**src/rtl/neuron_tdm_scheduler_pkg.sv**
```systemverilog
// Shared definitions for the neuron TDM scheduler: FSM encoding, reset membrane value
// and index-width helper.
package snn_pkg;

  typedef enum logic [2:0] {
    ST_CLEAR = 3'd0,
    ST_IDLE  = 3'd1,
    ST_RUN   = 3'd2,
    ST_DRAIN = 3'd3,
    ST_DONE  = 3'd4
  } sched_state_t;

  localparam int V_RESET_VAL = 0;

  function automatic int id_width(input int num_neurons);
    return (num_neurons > 1) ? $clog2(num_neurons) : 1;
  endfunction

endpackage

```
**src/rtl/neuron_tdm_scheduler_if.sv**
```systemverilog
// Bus bundle between the scheduler (master) and its current memory, PU and spike router.
// NEURON_SCHED_PERF_EN adds the two performance counter outputs.
interface neuron_tdm_scheduler_if #(
  parameter int ID_WIDTH   = 6,
  parameter int VMEM_WIDTH = 16,
  parameter int DATA_WIDTH = 8,
  parameter int REF_WIDTH  = 4
);
  logic                         i_step_start;
  logic                         o_busy;
  logic                         o_step_done;
  logic                         o_cur_rd;
  logic [ID_WIDTH-1:0]          o_cur_addr;
  logic signed [DATA_WIDTH-1:0] i_cur_data;
  logic                         o_pu_valid;
  logic signed [VMEM_WIDTH-1:0] o_pu_vmem;
  logic [REF_WIDTH-1:0]         o_pu_ref_ctr;
  logic signed [DATA_WIDTH-1:0] o_pu_syn_current;
  logic                         i_pu_spike;
  logic signed [VMEM_WIDTH-1:0] i_pu_vmem;
  logic [REF_WIDTH-1:0]         i_pu_ref_ctr;
  logic                         o_spike_valid;
  logic [ID_WIDTH-1:0]          o_spike_id;
  logic                         i_spike_ready;
`ifdef NEURON_SCHED_PERF_EN
  logic [31:0]                  o_spike_cnt;
  logic [31:0]                  o_stall_cnt;
`endif

  modport master (
    input  i_step_start, i_cur_data, i_pu_spike, i_pu_vmem, i_pu_ref_ctr, i_spike_ready,
    output o_busy, o_step_done, o_cur_rd, o_cur_addr, o_pu_valid, o_pu_vmem, o_pu_ref_ctr,
           o_pu_syn_current, o_spike_valid, o_spike_id
`ifdef NEURON_SCHED_PERF_EN
    , output o_spike_cnt, o_stall_cnt
`endif
  );

  modport slave (
    output i_step_start, i_cur_data, i_pu_spike, i_pu_vmem, i_pu_ref_ctr, i_spike_ready,
    input  o_busy, o_step_done, o_cur_rd, o_cur_addr, o_pu_valid, o_pu_vmem, o_pu_ref_ctr,
           o_pu_syn_current, o_spike_valid, o_spike_id
`ifdef NEURON_SCHED_PERF_EN
    , input o_spike_cnt, o_stall_cnt
`endif
  );

endinterface

```
**src/rtl/neuron_tdm_scheduler_fifo.sv**
```systemverilog
// First-word-fall-through spike FIFO; simultaneous push and pop (including when full)
// keep the occupancy unchanged.
module spike_fifo #(
  parameter int WIDTH = 6,
  parameter int DEPTH = 8,
  localparam int AW   = $clog2(DEPTH),
  localparam int CW   = AW + 1
) (
  input  logic             clk,
  input  logic             rst,
  input  logic             push,
  input  logic [WIDTH-1:0] din,
  input  logic             pop,
  output logic [WIDTH-1:0] dout,
  output logic             empty,
  output logic [CW-1:0]    count
);
  logic [WIDTH-1:0] mem [DEPTH];
  logic [AW-1:0]    wr_ptr_reg;
  logic [AW-1:0]    rd_ptr_reg;
  logic [CW-1:0]    count_reg;
  logic             do_pop;

  assign do_pop = pop && (count_reg != '0);
  assign empty  = (count_reg == '0);
  assign count  = count_reg;
  assign dout   = mem[rd_ptr_reg];

  always_ff @(posedge clk) begin
    if (rst) begin
      wr_ptr_reg <= '0;
      rd_ptr_reg <= '0;
      count_reg  <= '0;
    end else begin
      if (push)   wr_ptr_reg <= wr_ptr_reg + AW'(1);
      if (do_pop) rd_ptr_reg <= rd_ptr_reg + AW'(1);
      count_reg <= count_reg + CW'(push) - CW'(do_pop);
    end
  end

  always_ff @(posedge clk) begin
    if (push) mem[wr_ptr_reg] <= din;
  end

endmodule

```
**src/rtl/neuron_tdm_scheduler.sv**
```systemverilog
// Time-multiplexes one external neuron PU over NUM_NEURONS neurons, keeps their state and
// queues spike IDs. Defining NEURON_SCHED_PERF_EN adds spike and stall counters.
module neuron_tdm_scheduler
  import snn_pkg::*;
#(
  parameter int NUM_NEURONS = 64,
  parameter int VMEM_WIDTH  = 16,
  parameter int DATA_WIDTH  = 8,
  parameter int REF_WIDTH   = 4,
  parameter int FIFO_DEPTH  = 8
) (
  input logic                    clk,
  input logic                    rst,
  neuron_tdm_scheduler_if.master bus
);
  localparam int ID_WIDTH = id_width(NUM_NEURONS);
  localparam int CW       = $clog2(FIFO_DEPTH) + 1;
  localparam logic [ID_WIDTH-1:0] LAST_IDX = ID_WIDTH'(NUM_NEURONS - 1);

  sched_state_t state_reg, state_next;

  logic [ID_WIDTH-1:0]          idx_reg, s1_idx_reg, s2_idx_reg;
  logic                         s1_valid_reg, s2_valid_reg;
  logic signed [VMEM_WIDTH-1:0] vmem_mem [NUM_NEURONS];
  logic [REF_WIDTH-1:0]         ref_mem  [NUM_NEURONS];
  logic signed [VMEM_WIDTH-1:0] vmem_rd_reg;
  logic [REF_WIDTH-1:0]         ref_rd_reg;

  logic                         issue, gated, push, pop, fifo_empty;
  logic [CW-1:0]                fifo_count, in_flight;
  logic [ID_WIDTH-1:0]          fifo_dout;
  logic                         mem_we;
  logic [ID_WIDTH-1:0]          mem_waddr;
  logic signed [VMEM_WIDTH-1:0] mem_wvmem;
  logic [REF_WIDTH-1:0]         mem_wref;

  // Every neuron already in the pipeline may still spike, so reserve a FIFO slot for each.
  assign in_flight = CW'(s1_valid_reg) + CW'(s2_valid_reg);

  always_ff @(posedge clk) begin
    if (rst) state_reg <= ST_CLEAR;
    else     state_reg <= state_next;
  end

  always_comb begin
    state_next = state_reg;
    case (state_reg)
      ST_CLEAR: if (idx_reg == LAST_IDX) state_next = ST_IDLE;
      ST_IDLE:  if (bus.i_step_start) state_next = ST_RUN;
      ST_RUN:   if (issue && (idx_reg == LAST_IDX)) state_next = ST_DRAIN;
      // S1 empty means S2 retires its last write-back on this edge.
      ST_DRAIN: if (!s1_valid_reg) state_next = ST_DONE;
      ST_DONE:  state_next = ST_IDLE;
      default:  state_next = ST_CLEAR;
    endcase
  end

  always_comb begin
    gated                = (CW'(FIFO_DEPTH) - fifo_count) <= in_flight;
    issue                = (state_reg == ST_RUN) && !gated;
    bus.o_busy           = (state_reg != ST_IDLE);
    bus.o_step_done      = (state_reg == ST_DONE);
    bus.o_cur_rd         = issue;
    bus.o_cur_addr       = issue ? idx_reg : '0;
    bus.o_pu_valid       = s1_valid_reg;
    bus.o_pu_vmem        = s1_valid_reg ? vmem_rd_reg : '0;
    bus.o_pu_ref_ctr     = s1_valid_reg ? ref_rd_reg : '0;
    bus.o_pu_syn_current = s1_valid_reg ? bus.i_cur_data : DATA_WIDTH'(0);
    push                 = s2_valid_reg && bus.i_pu_spike;
    pop                  = bus.i_spike_ready && !fifo_empty;
    bus.o_spike_valid    = !fifo_empty;
    bus.o_spike_id       = fifo_empty ? '0 : fifo_dout;
    mem_we               = (state_reg == ST_CLEAR) || s2_valid_reg;
    mem_waddr            = (state_reg == ST_CLEAR) ? idx_reg : s2_idx_reg;
    mem_wvmem            = (state_reg == ST_CLEAR) ? VMEM_WIDTH'(V_RESET_VAL) : bus.i_pu_vmem;
    mem_wref             = (state_reg == ST_CLEAR) ? '0 : bus.i_pu_ref_ctr;
  end

  always_ff @(posedge clk) begin
    if (rst) begin
      idx_reg      <= '0;
      s1_idx_reg   <= '0;
      s2_idx_reg   <= '0;
      s1_valid_reg <= 1'b0;
      s2_valid_reg <= 1'b0;
    end else begin
      s1_valid_reg <= issue;
      s2_valid_reg <= s1_valid_reg;
      s2_idx_reg   <= s1_idx_reg;
      if (issue) s1_idx_reg <= idx_reg;
      if ((state_reg == ST_CLEAR) || issue)
        idx_reg <= (idx_reg == LAST_IDX) ? '0 : idx_reg + ID_WIDTH'(1);
      else if ((state_reg == ST_IDLE) && bus.i_step_start)
        idx_reg <= '0;
    end
  end

  always_ff @(posedge clk) begin
    if (mem_we) begin
      vmem_mem[mem_waddr] <= mem_wvmem;
      ref_mem[mem_waddr]  <= mem_wref;
    end
    if (issue) begin
      vmem_rd_reg <= vmem_mem[idx_reg];
      ref_rd_reg  <= ref_mem[idx_reg];
    end
  end

  spike_fifo #(
    .WIDTH (ID_WIDTH),
    .DEPTH (FIFO_DEPTH)
  ) u_fifo (
    .clk   (clk),
    .rst   (rst),
    .push  (push),
    .din   (s2_idx_reg),
    .pop   (pop),
    .dout  (fifo_dout),
    .empty (fifo_empty),
    .count (fifo_count)
  );

`ifdef NEURON_SCHED_PERF_EN
  logic [31:0] spike_cnt_reg, stall_cnt_reg;

  always_ff @(posedge clk) begin
    if (rst) begin
      spike_cnt_reg <= '0;
      stall_cnt_reg <= '0;
    end else if ((state_reg == ST_IDLE) && bus.i_step_start) begin
      spike_cnt_reg <= '0;
      stall_cnt_reg <= '0;
    end else begin
      if (push && !(&spike_cnt_reg)) spike_cnt_reg <= spike_cnt_reg + 32'd1;
      if ((state_reg == ST_RUN) && gated && !(&stall_cnt_reg))
        stall_cnt_reg <= stall_cnt_reg + 32'd1;
    end
  end

  assign bus.o_spike_cnt = spike_cnt_reg;
  assign bus.o_stall_cnt = stall_cnt_reg;
`endif

endmodule
```
**src/flat_wrapper.sv**
```systemverilog
// flat-port wrapper written by rule: the top's interface ports become plain ports
module neuron_tdm_scheduler_flat import snn_pkg::*;
#(
  parameter int NUM_NEURONS = 64,
  parameter int VMEM_WIDTH  = 16,
  parameter int DATA_WIDTH  = 8,
  parameter int REF_WIDTH   = 4,
  parameter int FIFO_DEPTH  = 8
)
  (clk, rst, bus_i_step_start, bus_i_cur_data, bus_i_pu_spike, bus_i_pu_vmem, bus_i_pu_ref_ctr, bus_i_spike_ready, bus_o_busy, bus_o_step_done, bus_o_cur_rd, bus_o_cur_addr, bus_o_pu_valid, bus_o_pu_vmem, bus_o_pu_ref_ctr, bus_o_pu_syn_current, bus_o_spike_valid, bus_o_spike_id);
  neuron_tdm_scheduler_if #(.VMEM_WIDTH(VMEM_WIDTH), .DATA_WIDTH(DATA_WIDTH), .REF_WIDTH(REF_WIDTH)) bus_i ();
  input logic clk;
  input logic rst;
  input wire logic [$bits(bus_i.i_step_start)-1:0] bus_i_step_start;
  input wire logic [$bits(bus_i.i_cur_data)-1:0] bus_i_cur_data;
  input wire logic [$bits(bus_i.i_pu_spike)-1:0] bus_i_pu_spike;
  input wire logic [$bits(bus_i.i_pu_vmem)-1:0] bus_i_pu_vmem;
  input wire logic [$bits(bus_i.i_pu_ref_ctr)-1:0] bus_i_pu_ref_ctr;
  input wire logic [$bits(bus_i.i_spike_ready)-1:0] bus_i_spike_ready;
  output wire logic [$bits(bus_i.o_busy)-1:0] bus_o_busy;
  output wire logic [$bits(bus_i.o_step_done)-1:0] bus_o_step_done;
  output wire logic [$bits(bus_i.o_cur_rd)-1:0] bus_o_cur_rd;
  output wire logic [$bits(bus_i.o_cur_addr)-1:0] bus_o_cur_addr;
  output wire logic [$bits(bus_i.o_pu_valid)-1:0] bus_o_pu_valid;
  output wire logic [$bits(bus_i.o_pu_vmem)-1:0] bus_o_pu_vmem;
  output wire logic [$bits(bus_i.o_pu_ref_ctr)-1:0] bus_o_pu_ref_ctr;
  output wire logic [$bits(bus_i.o_pu_syn_current)-1:0] bus_o_pu_syn_current;
  output wire logic [$bits(bus_i.o_spike_valid)-1:0] bus_o_spike_valid;
  output wire logic [$bits(bus_i.o_spike_id)-1:0] bus_o_spike_id;
  assign bus_i.i_step_start = bus_i_step_start;
  assign bus_i.i_cur_data = bus_i_cur_data;
  assign bus_i.i_pu_spike = bus_i_pu_spike;
  assign bus_i.i_pu_vmem = bus_i_pu_vmem;
  assign bus_i.i_pu_ref_ctr = bus_i_pu_ref_ctr;
  assign bus_i.i_spike_ready = bus_i_spike_ready;
  assign bus_o_busy = bus_i.o_busy;
  assign bus_o_step_done = bus_i.o_step_done;
  assign bus_o_cur_rd = bus_i.o_cur_rd;
  assign bus_o_cur_addr = bus_i.o_cur_addr;
  assign bus_o_pu_valid = bus_i.o_pu_valid;
  assign bus_o_pu_vmem = bus_i.o_pu_vmem;
  assign bus_o_pu_ref_ctr = bus_i.o_pu_ref_ctr;
  assign bus_o_pu_syn_current = bus_i.o_pu_syn_current;
  assign bus_o_spike_valid = bus_i.o_spike_valid;
  assign bus_o_spike_id = bus_i.o_spike_id;
  neuron_tdm_scheduler #(.NUM_NEURONS(NUM_NEURONS), .VMEM_WIDTH(VMEM_WIDTH), .DATA_WIDTH(DATA_WIDTH), .REF_WIDTH(REF_WIDTH), .FIFO_DEPTH(FIFO_DEPTH)) u_core (.clk(clk), .rst(rst), .bus(bus_i));
endmodule
```
**config.mk**
```make
export PLATFORM = asap7
export DESIGN_NAME = neuron_tdm_scheduler_flat
export DESIGN_NICKNAME = d
export VERILOG_FILES = /design/src/rtl/neuron_tdm_scheduler_pkg.sv /design/src/rtl/neuron_tdm_scheduler_if.sv /design/src/rtl/neuron_tdm_scheduler_fifo.sv /design/src/rtl/neuron_tdm_scheduler.sv /design/src/flat_wrapper.sv
export SDC_FILE = /design/constraint.sdc
export NUM_CORES = 1
export LEC_CHECK = 0
export CAP_MARGIN = 25
export CORE_ASPECT_RATIO = 1.4
export CORE_MARGIN = 1.2
export CORE_UTILIZATION = 60
export CORNER = TC
export CTS_BUF_LIST = BUFx2_ASAP7_75t_R
export CTS_CLUSTER_DIAMETER = 10
export CTS_CLUSTER_SIZE = 8
export DETAILED_ROUTE_END_ITERATION = 8
export DONT_BUFFER_PORTS = 1
export HOLD_SLACK_MARGIN = 5.0
export PLACE_DENSITY = 0.84
export SLEW_MARGIN = 10
export SYNTH_ARGS = -nofsm -noshare
export SYNTH_HDL_FRONTEND = slang
export SYNTH_SLANG_ARGS = --single-unit
export TNS_END_PERCENT = 20
```
**constraint.sdc**
```tcl
# times in ps, capacitances in fF
create_clock -name clk -period 450 [get_ports clk]
set_input_delay 67.5 -clock clk [delete_from_list [all_inputs] [get_ports clk]]
set_output_delay 67.5 -clock clk [all_outputs]
set_load 0.5 [all_outputs]
```
==> results of run 1 <==
metrics by stage:
step,hold WS (ps),setup TNS (ps),total power [uW],util [%]
floorplan,53.5,0,4290,-
global placement,54.4,-3.39,4370,59.7
detailed placement,55.0,0,4370,59.7
CTS,5.02,-87.2,5880,61.4
global route,4.19,-361,6020,61.5
finish,22.3,-88.6,5910,61.5
worst min-delay path: stages:
cell    delay [ps]
BUFx2           15
AND2x2          19
BUFx2           19
BUFx6f          28
AO21x1          37
final cells by class:
cell class / instances / share of cell area [%]
clock buffers: 210 / 1.63
multi-input cells: 4738 / 47.0
repair inverters: 2 / 0.0186
inverters: 539 / 2.55
flip-flops and latches: 1384 / 43.0
repair buffers: 393 / 4.45
clock inverters: 9 / 0.0760
well taps: 428 / 1.33
routing by layer:
layer  vias up  wire, um  track usage [%]
M1       24000         -                -
M3        4601     11200             32.4
M4         531      3050             3.95
M7           -         0                0
M2       34300      6630             30.7
M5           8       850             4.03
M6           0         8                0
power groups by stage:
stage               Sequential, uW  Clock [uW]  Combinational [uW]
floorplan                     3790           0                 494
global placement              3800           0                 568
detailed placement            3800           0                 572
CTS                           3640        1640                 603
global route                  3630        1750                 633
finish                        3630        1660                 615
how the worst min path moves through the flow:
stage,from,end,slack [ps],cells after the start
floorplan,u_core.u_fifo.mem[0][0],u_core.u_fifo.mem[0][0],53,1
global placement,u_core.u_fifo.mem[4][0],u_core.u_fifo.mem[4][0],54,1
detailed placement,u_core.u_fifo.mem[0][0],u_core.u_fifo.mem[0][0],55,1
CTS,bus_i_pu_ref_ctr[3],u_core.ref_mem[30][3],5,5
global route,bus_i_pu_vmem[7],u_core.vmem_mem[28][7],4,5
finish,bus_i_pu_vmem[7],u_core.vmem_mem[28][7],22,5
kinds of logic (layout without fill, tap and decap cells):
kind of cell               Yosys count  count (layout)  synth area share (%)
adders and majority gates            2               2                0.0363
DFF                               1384            1384                  43.7
buffers and inverters             1197            1153                  8.48
and+or+nand+nor                   2609            2609                  25.0
xor gates and xnor gates             5               5                0.0869
AOI/OAI and AO/OA                 2122            2122                  22.7
layout by cell type, fill, tap and decap left out, drive strengths merged, types with 2 or more instances in the layout:
cell type / Yosys / routed
INV: 539 / 550
OR2: 19 / 19
AND2: 143 / 143
AO33: 87 / 87
OR3: 124 / 124
NOR2: 1330 / 1330
AO21: 1344 / 1344
DFFHQN: 1384 / 1384
AND4: 18 / 18
XNOR2: 4 / 4
AO221: 2 / 2
AND3: 38 / 38
NAND3: 2 / 2
OR5: 16 / 16
OA21: 95 / 95
BUF: 658 / 603
OA211: 514 / 514
OAI21: 13 / 13
AO32: 31 / 31
OR4: 70 / 70
AOI21: 32 / 32
OA22: 2 / 2
NAND2: 848 / 848
timing repair:
action / in CTS / in global routing
hold buffers: 105 / 9
pin swaps: 3 / 3
gates resized for setup: 14 / 9
endpoints found under the hold margin: 1095 / 50
setup buffers: 13 / 2
cloned: 3 / 0
endpoints found under the setup margin: 16 / 38
==> flow_summary.yaml, run 1 <==
run_status:
  status: "finished with violations"
  violations: "setup timing"
pwr:
  seq_power_share_pct: 61.5
  power_leakage_uw: 0.940
  power_density_nw_per_um2: 6290
  p_switching_uw: 1520
  ir_drop_v: 0.00255
  power.share.clock_pct: 28.1
  p_sw_share_pct: 25.8
  p_comb_share_pct: 10.4
  p_int_uw: 4380
sta:
  rsz0062_at_grt: "yes"
  finalMaxSlewViolations: 0
  period_share_pct: 104
  final_hold_viol_count: 0
  setup_viol: 15
  skew_ps: 17.4
  slew_headroom_pct: 29.7
  layout_setup_ws_ps: -17.9
  max_freq_mhz: 2140
  fin_crit_ps: 468
  worst_pin_slew_ps: 225
clock_tree:
  clockBufferDepth: 3
  htreeDepth: 4
  root_buffer: "BUFx2"
  clock_latency_ps: 160
  cts_tree: "built"
  clk_pin_slew_worst_paths_ps: 33
  cts.sinks: 1384
  cts-buffers-inserted: 190
placement:
  placed_cells: 7352
  place_ws_ps: 3.43
  port_buffers: 0
  dpl_cell_area_um2: 913
  post-dp-hpwl_mm: 14.0
  gp_congestion: 0.621
critical_path:
  reg2reg_depth: 9
  required_ps: 383
  slowest_delay_ps: 66
  crit_family: "buffers and inverters"
  r2r_setup_slack_ps: -16
  r2r_end: "u_core.vmem_rd_reg[8]"
  critPathMaxFanout: 13
  path_cells: "BUFx4f -> INVx1 -> AND3x1 -> NAND3x2 -> BUFx12f -> NOR2x2 -> BUFx3"
  cp_slowest_cell: "DFFHQNx1"
  critPathLaunchType: "register"
  r2r_start: "u_core.idx_reg[0]"
  path_class: "register to primary output"
  worstSetupEndpoint: "bus_o_cur_addr[4]"
  cp-startpoint: "u_core.state_reg[1]"
  critPathCaptureType: "primary output"
  cp_num_buf_inv: 4
  cp.arrival_ps: 400
  crit_cells: 7
die:
  io_pins: 78
  row_count: 171
  dieHeight_um: 48.8
  core-area_um2: 1530
  initial_core_util_pct: 60.4
  dieWidth_um: 35.5
  die-area_um2: 1740
yosys:
  yosysTopAreaCell: "DFFHQNx1"
  synth.most_common_cell: "DFFHQNx1"
  yosysSeqAreaShare_pct: 43.7
  ys_top_cells_by_area: "DFFHQNx1 44%, AO21x1 13%, NOR2x1 13%, NAND2x1 8.0%, OA211x2 6.5%"
  syn_nets: 7353
  synthCells: 7319
  synthFlopType: "DFFHQNx1"
  syn_area_per_cell_um2: 0.126
  synth-seq-cells: 1384
  netlist.area_leader.share_pct: 43.7
  synth_common_cells: "1384 x DFFHQNx1, 1344 x AO21x1, 1329 x NOR2x1, 848 x NAND2x1, 536 x INVx1"
  synth_warnings: 1
  synth_async_sr_flop_share_pct: 0
  synthDistinctLibCells: 39
  netlist_area_um2: 923
route:
  drt.antenna.violating_nets: 0
  drt-total-wl_mm: 21.8
  routedWlPerCell_um: 2.82
  first_pass_iters: 4
  drc: 0
  detail_route.vias_per_cell: 8.23
  first_iter_violations: 1678
  vias: 63400
final_layout:
  regMostFlops: "u_core.vmem_mem"
  num-fill-cells: 7247
  nets: 7282
  drive_gt1_share_pct: 20.5
  reg_top3: "u_core.vmem_mem (1024), u_core.ref_mem (256), u_core.u_fifo.mem (48)"
  multi_input_area_um2: 442
  n_antenna_cell: 0
  largest_reg_flops: 1024
  fin_cells: 7703
  final_area_um2: 940
  regArea_um2: 404
  syn_to_final_growth_pct: 1.81
grt:
  grt_pass1_vias: 56700
  grt_max_degree: 91
  grt_pass1_wl_mm: 32.2
  gr-total-overflow: 0
  track_usage_pct: 14.7
min_path:
  min_path_type: "primary input to register"
job:
  cap_violations: 0
Power figures use the tool's default switching activity.
==> inputs of run 2 (changes only) <==
Settings changed: CORE_UTILIZATION 60 to 30, PLACE_DENSITY 0.84 to 0.52.
==> flow_summary.yaml, run 2 (synthesis results as in run 1) <==
run_status:
  status: "finished with violations"
  violations: "setup timing"
job:
  cap_violations: 0
final_layout:
  syn_to_final_growth_pct: 3.01
  nets: 7329
  regMostFlops: "u_core.vmem_mem"
  num-fill-cells: 13700
  fin_cells: 7941
  reg_top3: "u_core.vmem_mem (1024), u_core.ref_mem (256), u_core.u_fifo.mem (48)"
  n_antenna_cell: 0
  drive_gt1_share_pct: 21.3
  layout_commonest_cell: "DFFHQNx1"
  final_cell_mix: "1378 x DFFHQNx1, 1344 x AO21x1, 1327 x NOR2x1"
  final_area_um2: 951
  largest_reg_flops: 1024
critical_path:
  cp_slowest_cell: "DFFHQNx1"
  path_cells: "MAJx2 -> OR4x1 -> NAND3x2 -> INVx6 -> AND2x4"
  crit_cells: 5
  r2r_start: "u_core.idx_reg[0]"
  critPathLaunchType: "register"
  cp-startpoint: "u_core.s2_valid_reg"
  path_class: "register to primary output"
  required_ps: 383
  reg2reg_depth: 7
  slowest_delay_ps: 63
  critPathMaxFanout: 6
  cp_num_buf_inv: 1
  crit_family: "simple AND/OR/NAND/NOR gates"
  worstSetupEndpoint: "bus_o_cur_addr[2]"
  cp.arrival_ps: 411
  critPathCaptureType: "primary output"
  r2r_end: "u_core.ref_rd_reg[2]"
  r2r_setup_slack_ps: -0.3
sta:
  final_hold_viol_count: 0
  rsz0062_at_grt: "yes"
  slew_headroom_pct: 38.0
  period_share_pct: 106
  setup_viol: 9
  skew_ps: 26.0
  fin_crit_ps: 478
  layout_setup_ws_ps: -28.2
  worst_pin_slew_ps: 198
  max_freq_mhz: 2090
  holdWs_ps: 32.8
  finalMaxSlewViolations: 0
clock_tree:
  cts_tree: "built"
  clock_latency_ps: 172
  clk_pin_slew_worst_paths_ps: 31
  htreeDepth: 4
  clockBufferDepth: 4
  cts.sinks: 1384
  cts-buffers-inserted: 199
  root_buffer: "BUFx2"
min_path:
  min_path_type: "primary input to register"
grt:
  grt_max_degree: 88
  gr-total-overflow: 0
  grt_pass1_wl_mm: 36.3
  track_usage_pct: 8.90
  grt_pass1_vias: 55300
die:
  row_count: 242
  dieWidth_um: 49.3
  dieHeight_um: 68.0
  initial_core_util_pct: 30.2
  io_pins: 78
  die-area_um2: 3350
  core-area_um2: 3060
route:
  routedWlPerCell_um: 3.26
  first_iter_violations: 1553
  drt.antenna.violating_nets: 0
  first_pass_iters: 4
  detail_route.vias_per_cell: 8.02
  drt-total-wl_mm: 25.9
  drc: 0
  vias: 63700
placement:
  place_ws_ps: -28.7
  post-dp-hpwl_mm: 16.4
  gp_congestion: 0.585
  placed_cells: 7542
  port_buffers: 0
  dpl_cell_area_um2: 920
pwr:
  power_density_nw_per_um2: 6360
  power_leakage_uw: 0.951
  ir_drop_v: 0.00183
[run 2: cell type report]
cell class	instances	area [um2]	share of cell area, %
inverters	539	24.0	2.52
multi-input cells	4738	442	46.5
flip-flops and latches	1384	404	42.5
repair buffers	431	46.0	4.84
repair inverters	2	0.175	0.0184
clock buffers	236	17.2	1.81
well taps	606	17.7	1.86
clock inverters	5	0.350	0.0368
[run 2: worst min path at each step]
stage	from	end	slack [ps]	cells past startpoint
2_1_floorplan	u_core.u_fifo.mem[0][0]	u_core.u_fifo.mem[0][0]	53	1
3_3_place_gp	u_core.u_fifo.mem[4][5]	u_core.u_fifo.mem[4][5]	54	1
3_5_place_dp	u_core.u_fifo.mem[4][3]	u_core.u_fifo.mem[4][3]	55	1
4_1_cts	bus_i_pu_ref_ctr[0]	u_core.ref_mem[33][0]	5	6
5_1_grt	bus_i_step_start	u_core.idx_reg[3]	7	8
6_report	bus_i_pu_vmem[11]	u_core.vmem_mem[28][11]	33	6
[run 2: timing repair]
action / 4_1_cts / 5_1_grt
hold buffers: 135 / 4
hold endpoints to repair: 1360 / 15
setup buffers: 11 / 4
gates cloned: 2 / 2
setup endpoints to repair: 23 / 115
pin swaps: 4 / 25
[run 2: worst register-to-register path: stages, from the launching register on]
cell and delay [ps]:
DFFHQNx3 100, BUFx12f 35, BUFx6f 54, OA211x2 97, OR3x1 31, AO33x2 48, OA21x2 35, OR3x1 33
[run 2: report_power, final]
part           internal [uW]  leakage (uW)  total, uW  switching [uW]
Sequential              3620         0.303       3630            9.67
Clock                    525        0.0165       1770            1250
Combinational            294         0.632        638             343
[run 2: per-stage QoR]
step,utilization [%],TNS (ps),total power (uW)
after floorplan,-,0,4290
after global routing,31.1,-978,6220
after CTS,31.0,-543,6060
after global placement,30.1,-36.7,4380
after detailed placement,30.1,-28.7,4390
final,31.1,-163,6040
[run 2: layer usage]
metal  vias up  global-route usage (%)  wire [um]
M7           -                  0.0833         28
M6           2                 0.00183          0
M5           2                    1.62        620
M4         397                    2.18       2140
M3        3043                    19.8      13400
M2       36100                    19.2       9680
M1       24100                       -          -
==> inputs of run 3 (changes only) <==
Settings changed: CORE_ASPECT_RATIO 1.4 to 0.9, GPL_ROUTABILITY_DRIVEN set to 0, PLACE_DENSITY 0.52 to 0.56.
==> flow_summary.yaml, run 3 (synthesis results as in run 1) <==
pwr:
  p_comb_share_pct: 10.4
  seq_power_share_pct: 60.7
  p_switching_uw: 1580
  p_sw_share_pct: 26.4
  p_int_uw: 4410
  power_density_nw_per_um2: 6290
  power.share.clock_pct: 28.9
  power_leakage_uw: 0.957
  p_total_uw: 5990
  ir_drop_v: 0.00251
grt:
  track_usage_pct: 8.50
  grt_pass1_wl_mm: 34.9
  grt_max_degree: 110
  gr-total-overflow: 0
  grt_pass1_vias: 54700
sta:
  final_hold_viol_count: 0
  period_share_pct: 105
  skew_ps: 19.7
  setup_tns_ps: -125
  layout_setup_ws_ps: -22.8
  fin_crit_ps: 473
  slew_headroom_pct: 32.8
  rsz0062_at_grt: "yes"
  worst_pin_slew_ps: 215
  finalMaxSlewViolations: 0
  max_freq_mhz: 2120
  holdWs_ps: 31.1
  setup_viol: 8
die:
  dieHeight_um: 55.0
  initial_core_util_pct: 30.2
  row_count: 194
  die-area_um2: 3350
  dieWidth_um: 60.9
  core-area_um2: 3060
  io_pins: 78
placement:
  place_ws_ps: 22.6
  port_buffers: 0
  post-dp-hpwl_mm: 15.8
run_status:
  status: "finished with violations"
  violations: "setup timing"
clock_tree:
  clock_latency_ps: 164
  clockBufferDepth: 4
  cts-buffers-inserted: 200
  cts_tree: "built"
  clk_pin_slew_worst_paths_ps: 29
  htreeDepth: 4
  root_buffer: "BUFx2"
  cts.sinks: 1384
route:
  routedWlPerCell_um: 3.12
  first_pass_iters: 4
  drc: 0
  detail_route.vias_per_cell: 8.12
  drt-total-wl_mm: 24.7
  first_iter_violations: 1534
  drt.antenna.violating_nets: 0
  vias: 64400
critical_path:
  path_class: "register to primary output"
  path_cells: "MAJx2 -> OR4x2 -> NAND3x2 -> BUFx6f -> NOR2x2"
  critPathLaunchType: "register"
  cp_slowest_cell: "DFFHQNx2"
  r2r_setup_slack_ps: -7
  cp.arrival_ps: 405
  critPathCaptureType: "primary output"
  required_ps: 383
  slowest_delay_ps: 66
  critPathMaxFanout: 7
final_layout:
  regMostFlops: "u_core.vmem_mem"
  post-route-util_pct: 31.1
  layout_commonest_cell: "DFFHQNx1"
  syn_to_final_growth_pct: 3.20
  drive_gt1_share_pct: 21.5
  nets: 7354
  final_cell_mix: "1377 x DFFHQNx1, 1344 x AO21x1, 1323 x NOR2x1"
  num-fill-cells: 13500
  largest_reg_flops: 1024
  n_antenna_cell: 0
  reg_top3: "u_core.vmem_mem (1024), u_core.ref_mem (256), u_core.u_fifo.mem (48)"
min_path:
  min_path_type: "primary input to register"
job:
  cap_violations: 0
==> run 3: cell count changes in the layout (fill, tap and decap cells not counted), sizes merged <==
cell and change:
INV +6, BUF +8
==> run 3: critical path, delay by kind of cell, from the launching register on <==
family        cells  cell delay [ps]
fa+ha+maj         1               31
buf+inv           1               25
flops             1               66
simple gates      3              115
==> run 3: worst paths after layout <==
| path | startpoint | end | cells after the start |
|---|---|---|---|
| setup / recovery | u_core.bus.o_pu_valid | bus_o_cur_addr[4] | 5 |
| hold reg to reg | u_core.s1_idx_reg[5] | u_core.s2_idx_reg[5] | 1 |
| hold / removal | bus_i_pu_vmem[12] | u_core.vmem_mem[61][12] | 6 |
| setup reg to reg | u_core.idx_reg[0] | u_core.vmem_rd_reg[14] | 8 |
==> run 3: timing repair <==
item | CTS | global route
pin swaps | 3 | 3
gates cloned | 2 | 0
hold endpoints to repair | 1359 | 46
setup buffers | 11 | 1
resized for setup | 20 | 13
setup endpoints to repair | 29 | 53
hold buffers | 136 | 9
==> run 3: metrics by stage <==
stage                     area (um2)  cells
after floorplan                  923   7319
after global placement           923   7543
after global routing             953   7933
after detailed placement         923   7543
final                            953   7933
after CTS                        951   7923
==> run 3: power groups by stage <==
| stage | logic, uW | clock network, uW | registers [uW] |
|---|---|---|---|
| 2_1_floorplan | 494 | 0 | 3790 |
| 3_3_place_gp | 583 | 0 | 3800 |
| 3_5_place_dp | 584 | 0 | 3800 |
| 4_1_cts | 618 | 1750 | 3640 |
| 5_1_grt | 647 | 1880 | 3630 |
| 6_report | 622 | 1730 | 3640 |
==> run 3: layout make-up <==
class | count | area (um2) | area share, %
tap | 584 | 17.0 | 1.79
sequential | 1384 | 404 | 42.4
inverter | 539 | 24.0 | 2.52
clock inverter | 11 | 0.846 | 0.0888
multi-input combinational | 4738 | 442 | 46.4
timing repair buffer | 455 | 48.9 | 5.14
clock buffer | 220 | 16.0 | 1.68
timing repair inverter | 2 | 0.175 | 0.0184
==> run 3: layer usage <==
layer  vias up  wire, um  track usage (%)
M3        3571     11100             16.2
M2       36300     10500             21.4
M1       24100         -                -
M4         446      2580             2.72
M7           -         0                0
M6           0         0                0
M5           0       543             1.22
